--- src/rtl/bus_arb2.sv ---
// Two-master / one-slave command arbiter with an in-order ID queue that
// steers each slave response back to the master that issued the command.
module bus_arb2 #(
   parameter int AW         = 32,
   parameter int DW         = 32,
   parameter int OUTS_DEPTH = 2,
   parameter int RR         = 1
) (
   input  logic            clk,
   input  logic            rst_n,
   input  logic            m0_cmd_valid,
   output logic            m0_cmd_ready,
   input  logic [AW-1:0]   m0_cmd_addr,
   input  logic [DW-1:0]   m0_cmd_wdata,
   input  logic [DW/8-1:0] m0_cmd_wmask,
   input  logic            m0_cmd_wen,
   output logic            m0_rsp_valid,
   input  logic            m0_rsp_ready,
   output logic [DW-1:0]   m0_rsp_rdata,
   output logic            m0_rsp_err,
   input  logic            m1_cmd_valid,
   output logic            m1_cmd_ready,
   input  logic [AW-1:0]   m1_cmd_addr,
   input  logic [DW-1:0]   m1_cmd_wdata,
   input  logic [DW/8-1:0] m1_cmd_wmask,
   input  logic            m1_cmd_wen,
   output logic            m1_rsp_valid,
   input  logic            m1_rsp_ready,
   output logic [DW-1:0]   m1_rsp_rdata,
   output logic            m1_rsp_err,
   output logic            s_cmd_valid,
   input  logic            s_cmd_ready,
   output logic [AW-1:0]   s_cmd_addr,
   output logic [DW-1:0]   s_cmd_wdata,
   output logic [DW/8-1:0] s_cmd_wmask,
   output logic            s_cmd_wen,
   input  logic            s_rsp_valid,
   output logic            s_rsp_ready,
   input  logic [DW-1:0]   s_rsp_rdata,
   input  logic            s_rsp_err
);

   localparam int PW = (OUTS_DEPTH > 1) ? $clog2(OUTS_DEPTH) : 1;
   localparam int CW = $clog2(OUTS_DEPTH + 1);
   localparam logic [PW-1:0] PTR_LAST = PW'(OUTS_DEPTH - 1);
   localparam logic [CW-1:0] CNT_FULL = CW'(OUTS_DEPTH);

   logic [CW-1:0]         cnt_q, cnt_d;
   logic [PW-1:0]         wptr_q, wptr_d;
   logic [PW-1:0]         rptr_q, rptr_d;
   logic [OUTS_DEPTH-1:0] queue_q, queue_d;
   logic                  last_q, last_d;
   logic                  lock_q, lock_d;
   logic                  lock_id_q, lock_id_d;

   logic full, empty, grant, head, push, pop;

   assign full  = (cnt_q == CNT_FULL);
   assign empty = (cnt_q == '0);

   always_comb begin
      grant = 1'b0;
      if (lock_q) begin
         grant = lock_id_q;
      end else if (m0_cmd_valid && !m1_cmd_valid) begin
         grant = 1'b0;
      end else if (m1_cmd_valid && !m0_cmd_valid) begin
         grant = 1'b1;
      end else if (m0_cmd_valid && m1_cmd_valid) begin
         grant = (RR != 0) ? !last_q : 1'b1;
      end
   end

   // Full blocks new commands outright; a same-cycle pop does not bypass it.
   assign s_cmd_valid  = (grant ? m1_cmd_valid : m0_cmd_valid) & !full;
   assign s_cmd_addr   = grant ? m1_cmd_addr  : m0_cmd_addr;
   assign s_cmd_wdata  = grant ? m1_cmd_wdata : m0_cmd_wdata;
   assign s_cmd_wmask  = grant ? m1_cmd_wmask : m0_cmd_wmask;
   assign s_cmd_wen    = grant ? m1_cmd_wen   : m0_cmd_wen;
   assign m0_cmd_ready = s_cmd_ready & !full & !grant;
   assign m1_cmd_ready = s_cmd_ready & !full & grant;

   assign head         = queue_q[rptr_q];
   assign m0_rsp_valid = s_rsp_valid & !empty & !head;
   assign m1_rsp_valid = s_rsp_valid & !empty & head;
   assign m0_rsp_rdata = s_rsp_rdata;
   assign m1_rsp_rdata = s_rsp_rdata;
   assign m0_rsp_err   = s_rsp_err;
   assign m1_rsp_err   = s_rsp_err;
   assign s_rsp_ready  = (head ? m1_rsp_ready : m0_rsp_ready) & !empty;

   assign push = s_cmd_valid & s_cmd_ready;
   assign pop  = s_rsp_valid & s_rsp_ready;

   generate
      for (genvar gi = 0; gi < OUTS_DEPTH; gi++) begin : g_queue
         localparam logic [PW-1:0] IDX = PW'(gi);
         always_comb begin
            queue_d[gi] = queue_q[gi];
            if (push && (wptr_q == IDX)) begin
               queue_d[gi] = grant;
            end
         end
      end
   endgenerate

   always_comb begin
      wptr_d    = wptr_q;
      rptr_d    = rptr_q;
      cnt_d     = cnt_q;
      last_d    = last_q;
      lock_d    = lock_q;
      lock_id_d = lock_id_q;
      if (push) begin
         wptr_d = (wptr_q == PTR_LAST) ? '0 : wptr_q + 1'b1;
         last_d = grant;
         lock_d = 1'b0;
      end else if (s_cmd_valid) begin
         // Stalled command: pin the grant until the slave takes it.
         lock_d    = 1'b1;
         lock_id_d = grant;
      end
      if (pop) begin
         rptr_d = (rptr_q == PTR_LAST) ? '0 : rptr_q + 1'b1;
      end
      case ({push, pop})
         2'b10:   cnt_d = cnt_q + 1'b1;
         2'b01:   cnt_d = cnt_q - 1'b1;
         default: cnt_d = cnt_q;
      endcase
   end

   always_ff @(posedge clk or negedge rst_n) begin
      if (!rst_n) begin
         cnt_q     <= '0;
         wptr_q    <= '0;
         rptr_q    <= '0;
         queue_q   <= '0;
         last_q    <= 1'b1;
         lock_q    <= 1'b0;
         lock_id_q <= 1'b0;
      end else begin
         cnt_q     <= cnt_d;
         wptr_q    <= wptr_d;
         rptr_q    <= rptr_d;
         queue_q   <= queue_d;
         last_q    <= last_d;
         lock_q    <= lock_d;
         lock_id_q <= lock_id_d;
      end
   end

endmodule
--- config.mk ---
export PLATFORM = asap7
export DESIGN_NAME = bus_arb2
export DESIGN_NICKNAME = d
export VERILOG_FILES = /design/src/rtl/bus_arb2.sv
export SDC_FILE = /design/constraint.sdc
export NUM_CORES = 1
export LEC_CHECK = 0
export BUFFER_PORTS_ARGS = -buffer_cell BUFx2_ASAP7_75t_R
export CAP_MARGIN = 5
export CORE_UTILIZATION = 33
export CORNER = TC
export CTS_CLUSTER_DIAMETER = 5
export DETAILED_ROUTE_END_ITERATION = 12
export MAX_ROUTING_LAYER = M5
export PLACE_DENSITY = 0.88
export SETUP_SLACK_MARGIN = 2.0
export SLEW_MARGIN = 20
export SYNTH_ARGS = -nofsm -noshare
export SYNTH_HDL_FRONTEND = slang
export SYNTH_SLANG_ARGS = --single-unit
--- constraint.sdc ---
# times in ps, capacitances in fF
create_clock -name clk -period 340 [get_ports clk]
set_input_delay 102 -clock clk [delete_from_list [all_inputs] [get_ports clk]]
set_output_delay 102 -clock clk [all_outputs]
set_load 1 [all_outputs]
=== Word-level counts from Yosys, hierarchy flattened ===
Index checks and enable logic that the tools add are counted.

* Flip-flop bits (word level): 9
* Input port bits: 179
* Output and inout port bits: 141
* Word-level logic and storage cells: 61

* $add $sub $neg: 4
* $lt $le $gt $ge: 1
* Eq/ne operators: 3
* Multiplexer cells: 17
* Bitwise logic cells: 12
* Reductions and logical operators: 16

{| class="wikitable"
|+ Operator list
! kind !! number
|-
| 32-bit two-way mux || 2
|-
| 1-bit two-way mux || 13
|-
| 1-bit AND || 10
|-
| 1-bit logical NOT || 7
|-
| 1-bit logical AND || 5
|-
| 2-bit == test, second input constant || 2
|-
| 4-bit two-way mux || 1
|-
| 2-bit case mux with 2 select lines || 1
|-
| 2-bit nonzero test || 2
|-
| 1-bit adder, second input constant || 2
|-
| 2-bit by 1-bit adder with 2-bit output, second input constant || 1
|-
| 2-bit by 1-bit == test with 1-bit output, second input constant || 1
|-
| 2-bit logical NOT || 1
|-
| 1-bit by 2-bit < comparator with 1-bit output, second input constant || 1
|-
| 1-bit inverter || 2
|-
| 2-bit AND reduction || 1
|-
| 2-bit by 1-bit subtractor with 2-bit output, second input constant || 1
|}

=== Longest topological paths before layout ===
Gate-level depths: netlist of run 1.

* Depth after elaboration: 10
* Gate-level depth with buffers: 7
* Mapped depth without buffers: 5

=== Least setup slack after synthesis of run 1 ===
Ideal clock, no wire load.

* Kind: in2out
* From: in m0_cmd_valid
* To: out s_cmd_wdata[10]
* Data arrival time: 236.2 ps
* Data required time: 238.0 ps
* Setup slack: 1.8 ps
* Stages on the path: 6
* Buffers on the path: 1
* Cell sequence: INVx1 OA21x2 AOI21x1 BUFx2 AND2x2 AO21x1

* Longest elaborated chain between the ends: 6
* Elaborated cells on any way between the ends: 9
* Classes of those cells: mux: 5; reduce/logical: 4

{| class="wikitable"
|+ Ends and longest elaborated chain
! item !! RTL line !! RTL
|-
| start, declared || 11 || <nowiki>input logic m0_cmd_valid,</nowiki>
|-
| 1-bit logical AND or 1-bit logical NOT (tied branches) || 69, 67 ||
|-
| 1-bit two-way mux or 1-bit logical AND (tied branches) || 69, 67 ||
|-
| 1-bit two-way mux || 67 || <nowiki>end else if (m1_cmd_valid && !m0_cmd_valid) begin</nowiki>
|-
| 1-bit two-way mux (*) || 65 || <nowiki>end else if (m0_cmd_valid && !m1_cmd_valid) begin</nowiki>
|-
| 1-bit two-way mux (*) || 63 || <nowiki>if (lock_q) begin</nowiki>
|-
| 32-bit two-way mux (*) || 77 || <nowiki>assign s_cmd_wdata = grant ? m1_cmd_wdata : m0_cmd_wdata;</nowiki>
|-
| end, declared || 34 || <nowiki>output logic [DW-1:0] s_cmd_wdata,</nowiki>
|}

Mark *: on every way between the ends. The rest lies on a longest branch, timed or not.

=== Worst setup path in the final report of run 1 ===
* From: in m0_cmd_valid
* To: out s_cmd_wdata[9]

Same word-level chain as after synthesis.

==> results of run 1 <==
==> placed cells by master (no fill, tap or decap), drive strengths merged <==
cell       instances
OA211              3
OAI21              2
NAND2              6
XNOR2              4
AOI21              3
INV                8
AO22               1
AO31               1
OA21               4
DFFASRHQN          9
BUF              249
TIEHI              9
OA31               1
AO21              72
NAND3              2
AO211              1
OR2                3
NOR2               3
OR3                1
AND2              73
AND3               9
==> synth_stat cells <==
| master | n | area share |
|---|---|---|
| NOR2x1 | 3 | 0.0095 |
| XNOR2x1 | 2 | 0.013 |
| AND2x2 | 72 | 0.23 |
| AO211x2 | 1 | 0.0085 |
| AND2x6 | 1 | 0.0063 |
| DFFASRHQNx1 | 9 | 0.12 |
| OAI21x1 | 2 | 0.0085 |
| OA31x2 | 1 | 0.0079 |
| AND3x1 | 9 | 0.029 |
| BUFx2 | 79 | 0.21 |
| TIEHIx1 | 1 | 0.0016 |
| XNOR2x2 | 2 | 0.012 |
| OA21x2 | 4 | 0.015 |
| OR2x2 | 3 | 0.0095 |
| NAND3x1 | 2 | 0.012 |
| AOI21x1 | 3 | 0.013 |
| AO22x2 | 1 | 0.0053 |
| OA211x2 | 3 | 0.013 |
| AO21x1 | 72 | 0.23 |
| OR3x1 | 1 | 0.0032 |
| BUFx3 | 2 | 0.0063 |
| INVx1 | 8 | 0.013 |
| NAND2x1 | 6 | 0.019 |
| AO31x2 | 1 | 0.0085 |
==> per-stage QoR <==
| step | hold WS [ps] | worst slack [ps] | util | TNS (ps) | std cells |
|---|---|---|---|---|---|
| floorplan | 68.15 | 1.767 | - | 0 | 296 |
| global placement | 70.82 | -35.42 | 0.5103 | -2164 | 512 |
| detailed placement | 72.42 | -38.28 | 0.5103 | -2278 | 512 |
| CTS | 57.41 | -34.02 | 0.5732 | -2104 | 528 |
| global route | 56.26 | -40.15 | 0.5830 | -2498 | 530 |
| finish | 58.35 | -36.40 | 0.5830 | -2173 | 530 |
==> cells by family (layout without fill, tap and decap cells) <==
kind of cell,Yosys count,count (layout)
AO/OA/AOI/OAI,88,88
XOR/XNOR,4,4
buffers and inverters,89,257
flip-flops,9,9
other,1,9
AND/OR/NAND/NOR,97,97
==> registers in the layout (all words and copies together), names as in the netlist <==
register / cells
last_q: 1
queue_q: 2
cnt_q: 2
wptr_q: 1
rptr_q: 1
lock_id_q: 1
lock_q: 1
==> final cells by class <==
type,instances,area (um^2)
tap,66,1.925
fill,411,33.71
inverter,8,0.3791
multi-input combinational,189,19.74
clock buffer,4,0.2916
timing repair buffer,245,20.98
tie,9,0.3937
sequential,9,3.412
==> how the worst max path moves through the flow <==
stage                           end  slack (ps)  depth (start not counted)
floorplan           s_cmd_wdata[10]           2                          6
global placement      s_cmd_addr[7]         -35                          8
detailed placement   s_cmd_addr[22]         -38                          8
CTS                 s_cmd_wdata[11]         -34                          9
global route         s_cmd_wdata[9]         -40                          9
finish               s_cmd_wdata[9]         -36                          9
==> metal layers <==
| metal | global-route usage | part of all wire | routed length, um | vias up |
|---|---|---|---|---|
| M7 | - | 0 | 0 | - |
| M3 | 0.1814 | 0.38 | 435 | 285 |
| M6 | - | 0 | 0 | 0 |
| M4 | 0.06172 | 0.16 | 187 | 235 |
| M2 | 0.1901 | 0.29 | 336 | 1486 |
| M1 | - | - | - | 1220 |
| M5 | 0.1085 | 0.17 | 199 | 0 |
==> report_power, final <==
| part | switching, W | internal [W] | total [W] | leakage (nW) |
|---|---|---|---|---|
| combinational | 0.000343 | 0.000549 | 0.000892 | 42.0 |
| clock | 0.0000108 | 0.0000119 | 0.0000227 | 0.273 |
| sequential | 0.0000139 | 0.0000563 | 0.0000702 | 1.66 |
==> critical path: stages <==
cell and delay, ps:
BUFx12f 13, INVx3 5, OA21x2 21, AOI21x1 14
BUFx6f 29, BUFx12f 24, AND2x2 19, AO21x1 24
BUFx3 20
==> timing repair <==
item                                    in CTS  in global routing
endpoints found under the setup margin      72                 73
setup buffers                                4                  3
pin swaps                                    6                  5
cloned                                       8                  0
gates resized for setup                    120                 14
==> reports/qor.csv, run 1 <==
stage;metric;value;unit
outcome;status;finished with violations;
outcome;violations in the final reports;setup timing;
clock_network;hold_buf cts;0;
critical_path;critical path type;in -> out;
clock_network;cts bufs inserted;3;
clock_network;CTS Root Cell;BUFx2;
power;Power Density;20900;nW/um^2
timing;Setup WS post-layout;-36.40;ps
critical_path;CP arrival;274;ps
die;Core Region;80.83;um^2
timing;max-slew violations;0;
timing;Post-Route Skew;2.135;ps
yosys;largest family of logic cells by synthesized area;simple AND/OR/NAND/NOR gates;
clock_network;latest clock arrival within the worst-skew pair;39;ps
placement;IO buf count;220;
timing;fmax;2.657;GHz
critical_path;Critical Path RT;238;ps
yosys;simple-gate portion of the synthesized area;0.3159;
drt;Vias;3226;
global_route;pin count of the biggest net entering global routing;35;
yosys;Ys Warns;1;
run;Max Cap Violations;0;
power;total power;0.0009849;W
critical_path;crit path launch;m0_cmd_valid;
finish;nets@finish;644;
critical_path;Startpoint Class;primary input;
yosys;synthesized area;27.60;um^2
drt;Routed WL;1159;um
power;Peak supply drop;5.730;mV
yosys;count of different cell masters after synthesis;24;
critical_path;Reg2Reg Depth;7;
clock_network;CTS tree;done;
die;DIE AREA;124.2;um^2
placement;DPL Wire Length;932.3;um
timing;Final Critical Period;376.4;ps
die;chip height;11.15;um
yosys;sequential area share after synthesis;0.1236;
power;LEAKAGE;43.98;nW
timing;final hold viol count;0;
timing;Worst-Margin Slew;64.11;ps
clock_network;# H-tree levels;1;
die;Top Ports;320;
die;Starting Density;0.3414;
critical_path;crit end category;output pin;
clock_network;clk sink count;9;
clock_network;Clk pin slew, worst setup/hold paths;18;ps
critical_path;crit path max fanout;11;
timing;Slew HR;0.7997;
critical_path;Reg2Reg Setup Slack;88;ps
drt;ANT nets after route;0;
die;row cnt;33;
finish;# diodes;0;
yosys;syn avg cell area;0.09583;um^2
drt;Via density;6.087;
global_route;vias in the first global route;3295;
yosys;xor/xnor share of the synthesized area;0.02430;
drt;Routed wire per std cell;2.187;um
drt;Pre-antenna DRT Iters;2;
die;die width;11.15;um
critical_path;RR Endpoint;cnt_q[0];
yosys;adder-cell share of the synthesized area;0;
yosys;Yosys reg bits;9;
timing;period utilization;1.107;
placement;placed cell area;41.25;um^2
timing;unrepaired setup endpoints after global routing;true;
finish;area grow syn2layout;70.73;%
critical_path;r2r startpoint;lock_id_q;
yosys;cell count after synthesis;288;
clock_network;CTS Buffer Depth;2;
min_path;class of the worst hold path;in -> async;
timing;final setup fails;71;
finish;design area;47.12;um^2
yosys;compound-gate portion of the synthesized area;0.3069;
finish;share of cells above drive strength 1;0.7328;
global_route;grt total ovfl;0;
placement;Placer Congestion;0.5982;
drt;initial DRC count;67;
global_route;first-pass GRT wire length;1682;um
drt;DRC;0;
global_route;GR Util All Layers;0.1403;
No activity file was read; power rests on OpenSTA's default activity.
==> run 2: changes to the inputs <==
Settings changed: CORE_MARGIN from default to 1, TNS_END_PERCENT from default to 5.
==> run 2 against run 1 <==
  * The run still ends with setup timing unresolved
  * Fmax increased by 0.47%
  * Worst hold slack got worse by 0.65 ps
  * Combinational power decreased by 8.2%
  * Utilization decreased by 2.8 points
  * Setup slack improved by 1.8 ps
  * Via count decreased by 2.4%
  * Critical path depth unchanged
  * Count of clock-buffer cells in the layout unchanged
  * Sequential cell count unchanged
  * Register-to-register slack about the same
  * Non-clock buffer count decreased by 5
  * Largest cell class unchanged
==> reports/qor.csv, run 2 (synthesized netlist as in run 1, its figures left out) <==
stage;metric;value;unit;change
die;DIE AREA;124.2;um^2;unchanged
drt;ANT nets after route;0;;unchanged
critical_path;Worst path max stage delay;31;ps;was 29 ps
timing;Setup WS post-layout;-34.63;ps;was -36.40 ps
critical_path;Worst path slowest cell;BUFx6f;;unchanged
finish;Final Non-Filler Cells;525;;was 530
placement;DPL Wire Length;932.3;um;unchanged
clock_network;# H-tree levels;1;;unchanged
timing;Worst-Margin Slew;63.65;ps;was 64.11 ps
die;chip height;11.15;um;unchanged
power;LEAKAGE;40.40;nW;was 43.98 nW
critical_path;critical path type;in -> out;;unchanged
die;Top Ports;320;;unchanged
placement;IO buf count;220;;unchanged
clock_network;cts bufs inserted;3;;unchanged
timing;Setup TNS Final;-2212;ps;was -2173 ps
finish;share of cells above drive strength 1;0.7298;;was 0.7328
timing;final hold viol count;0;;unchanged
critical_path;Critical Path, Cell by Cell;BUFx12f > INVx3 > OA21x2 > AOI21x1 > BUFx6f > BUFx4f > AND2x2 > AO21x1 > BUFx3;;was BUFx12f > INVx3 > OA21x2 > AOI21x1 > BUFx6f > BUFx12f > AND2x2 > AO21x1 > BUFx3
clock_network;CTS tree;done;;unchanged
power;Power Density;20330;nW/um^2;was 20900 nW/um^2
die;row cnt;33;;unchanged
global_route;GR Util All Layers;0.1344;;was 0.1403
finish;Largest regs;cnt_q x2, queue_q x2;;unchanged
die;Core Region;80.83;um^2;unchanged
timing;Slew HR;0.8011;;was 0.7997
timing;fmax;2.669;GHz;was 2.657 GHz
timing;period utilization;1.102;;was 1.107
critical_path;Critical Path RT;238;ps;about the same
placement;Cells after DPL;512;;unchanged
run;Max Cap Violations;0;;unchanged
die;die width;11.15;um;unchanged
clock_network;clk sink count;9;;unchanged
die;Starting Density;0.3414;;unchanged
clock_network;CTS Buffer Depth;2;;unchanged
critical_path;CP arrival;273;ps;was 274 ps
critical_path;Startpoint Class;primary input;;unchanged
global_route;first-pass GRT wire length;1622;um;was 1682 um
finish;# diodes;0;;unchanged
timing;Fin Hold WS;57.70;ps;was 58.35 ps
placement;placed cell area;41.25;um^2;unchanged
timing;Final Critical Period;374.6;ps;was 376.4 ps
min_path;class of the worst hold path;in -> async;;unchanged
finish;most frequent cells in the layout;165 x BUFx2, 71 x AO21x1, 66 x BUFx3;;was 152 x BUFx2, 83 x BUFx3, 71 x AO21x1
critical_path;crit end category;output pin;;unchanged
clock_network;CTS Root Cell;BUFx2;;unchanged
finish;nets@finish;639;;was 644
finish;design area;44.88;um^2;was 47.12 um^2
drt;Vias;3150;;was 3226
outcome;status;finished with violations;;unchanged
global_route;pin count of the biggest net entering global routing;38;;was 35
global_route;grt total ovfl;0;;unchanged
timing;final setup fails;71;;unchanged
drt;Via density;6.000;;was 6.087
global_route;vias in the first global route;3230;;was 3295
drt;Routed wire per std cell;2.114;um;was 2.187 um
finish;fill count;420;;was 411
drt;initial DRC count;62;;was 67
clock_network;latest clock arrival within the worst-skew pair;39;ps;about the same
drt;DRC;0;;unchanged
outcome;violations in the final reports;setup timing;;unchanged
timing;Post-Route Skew;2.573;ps;was 2.135 ps
critical_path;crit path max fanout;8;;was 11
power;Peak supply drop;5.969;mV;was 5.730 mV
drt;Pre-antenna DRT Iters;2;;unchanged
clock_network;Clk pin slew, worst setup/hold paths;18;ps;about the same
drt;Routed WL;1110;um;was 1159 um
finish;area grow syn2layout;62.60;%;was 70.73%
timing;max-slew violations;0;;unchanged
timing;unrepaired setup endpoints after global routing;true;;unchanged
finish;most common cell after layout, fill and taps aside;BUFx2;;unchanged
placement;Placer Congestion;0.5982;;unchanged
## run 2: cell types whose count changed in the layout (fill, tap and decap cells not counted), sizes merged
cell,previous run,this run
BUF,249,244
## run 2: layout make-up
cell class	count	area, um^2	area share
Tap cell	66	1.925	0.04289
Inverter	8	0.3791	0.008447
Tie cell	9	0.3937	0.008772
Timing Repair Buffer	240	20.14	0.4487
Sequential cell	9	3.412	0.07602
Clock buffer	4	0.2916	0.006498
Multi-Input combinational cell	189	18.34	0.4087
## run 2: worst max-delay path, delay by kind of cell
kind | cells | cell delay [ps]
AO/OA/AOI/OAI | 3 | 57
buffers and inverters | 5 | 90
AND/OR/NAND/NOR | 1 | 21
## run 2: metal layers
metal	up-vias	track usage	wire, um
M1	1209	-	-
M2	1436	0.1745	323
M3	272	0.1726	407
M4	233	0.06662	182
M5	0	0.1065	196
M6	0	-	0
M7	-	-	0
## run 2: worst paths after layout
| kind | end | cells after the start | slack [ps] | from |
|---|---|---|---|---|
| setup / recovery | s_cmd_wdata[0] | 9 | -35 | m0_cmd_valid |
| hold / removal | cnt_q[0] | 1 | 58 | rst_n |
| max in group asynchronous | last_q | 1 | 249 | rst_n |
| min in group clk | last_q | 2 | 72 | last_q |
| hold reg to reg | last_q | 2 | 72 | last_q |
| setup reg to reg | cnt_q[0] | 7 | 87 | lock_id_q |
## run 2: timing repair
action                                 CTS  global route
setup endpoints to repair               72            72
cloned                                   6             1
setup buffers                            2             0
pin swaps                                3             3
hold buffers                             0             0
endpoints found under the hold margin    0             0
resized for setup                       87             6
## run 2: power breakdown
part / leakage [nW] / internal (W) / switching [W]
Sequential: 1.66 / 0.0000563 / 0.0000142
Combinational: 38.5 / 0.000497 / 0.000322
Clock: 0.273 / 0.0000119 / 0.0000107
## run 2: metrics by stage
stage / power [W] / utilization / setup slack (ps)
4_1_cts: 0.0009065 / 0.5501 / -34.11
5_1_grt: 0.0009517 / 0.5552 / -39.88
3_3_place_gp: 0.0007405 / 0.5103 / -35.42
6_report: 0.0009122 / 0.5552 / -34.63
2_1_floorplan: 0.0005375 / - / 1.767
3_5_place_dp: 0.0007506 / 0.5103 / -38.28
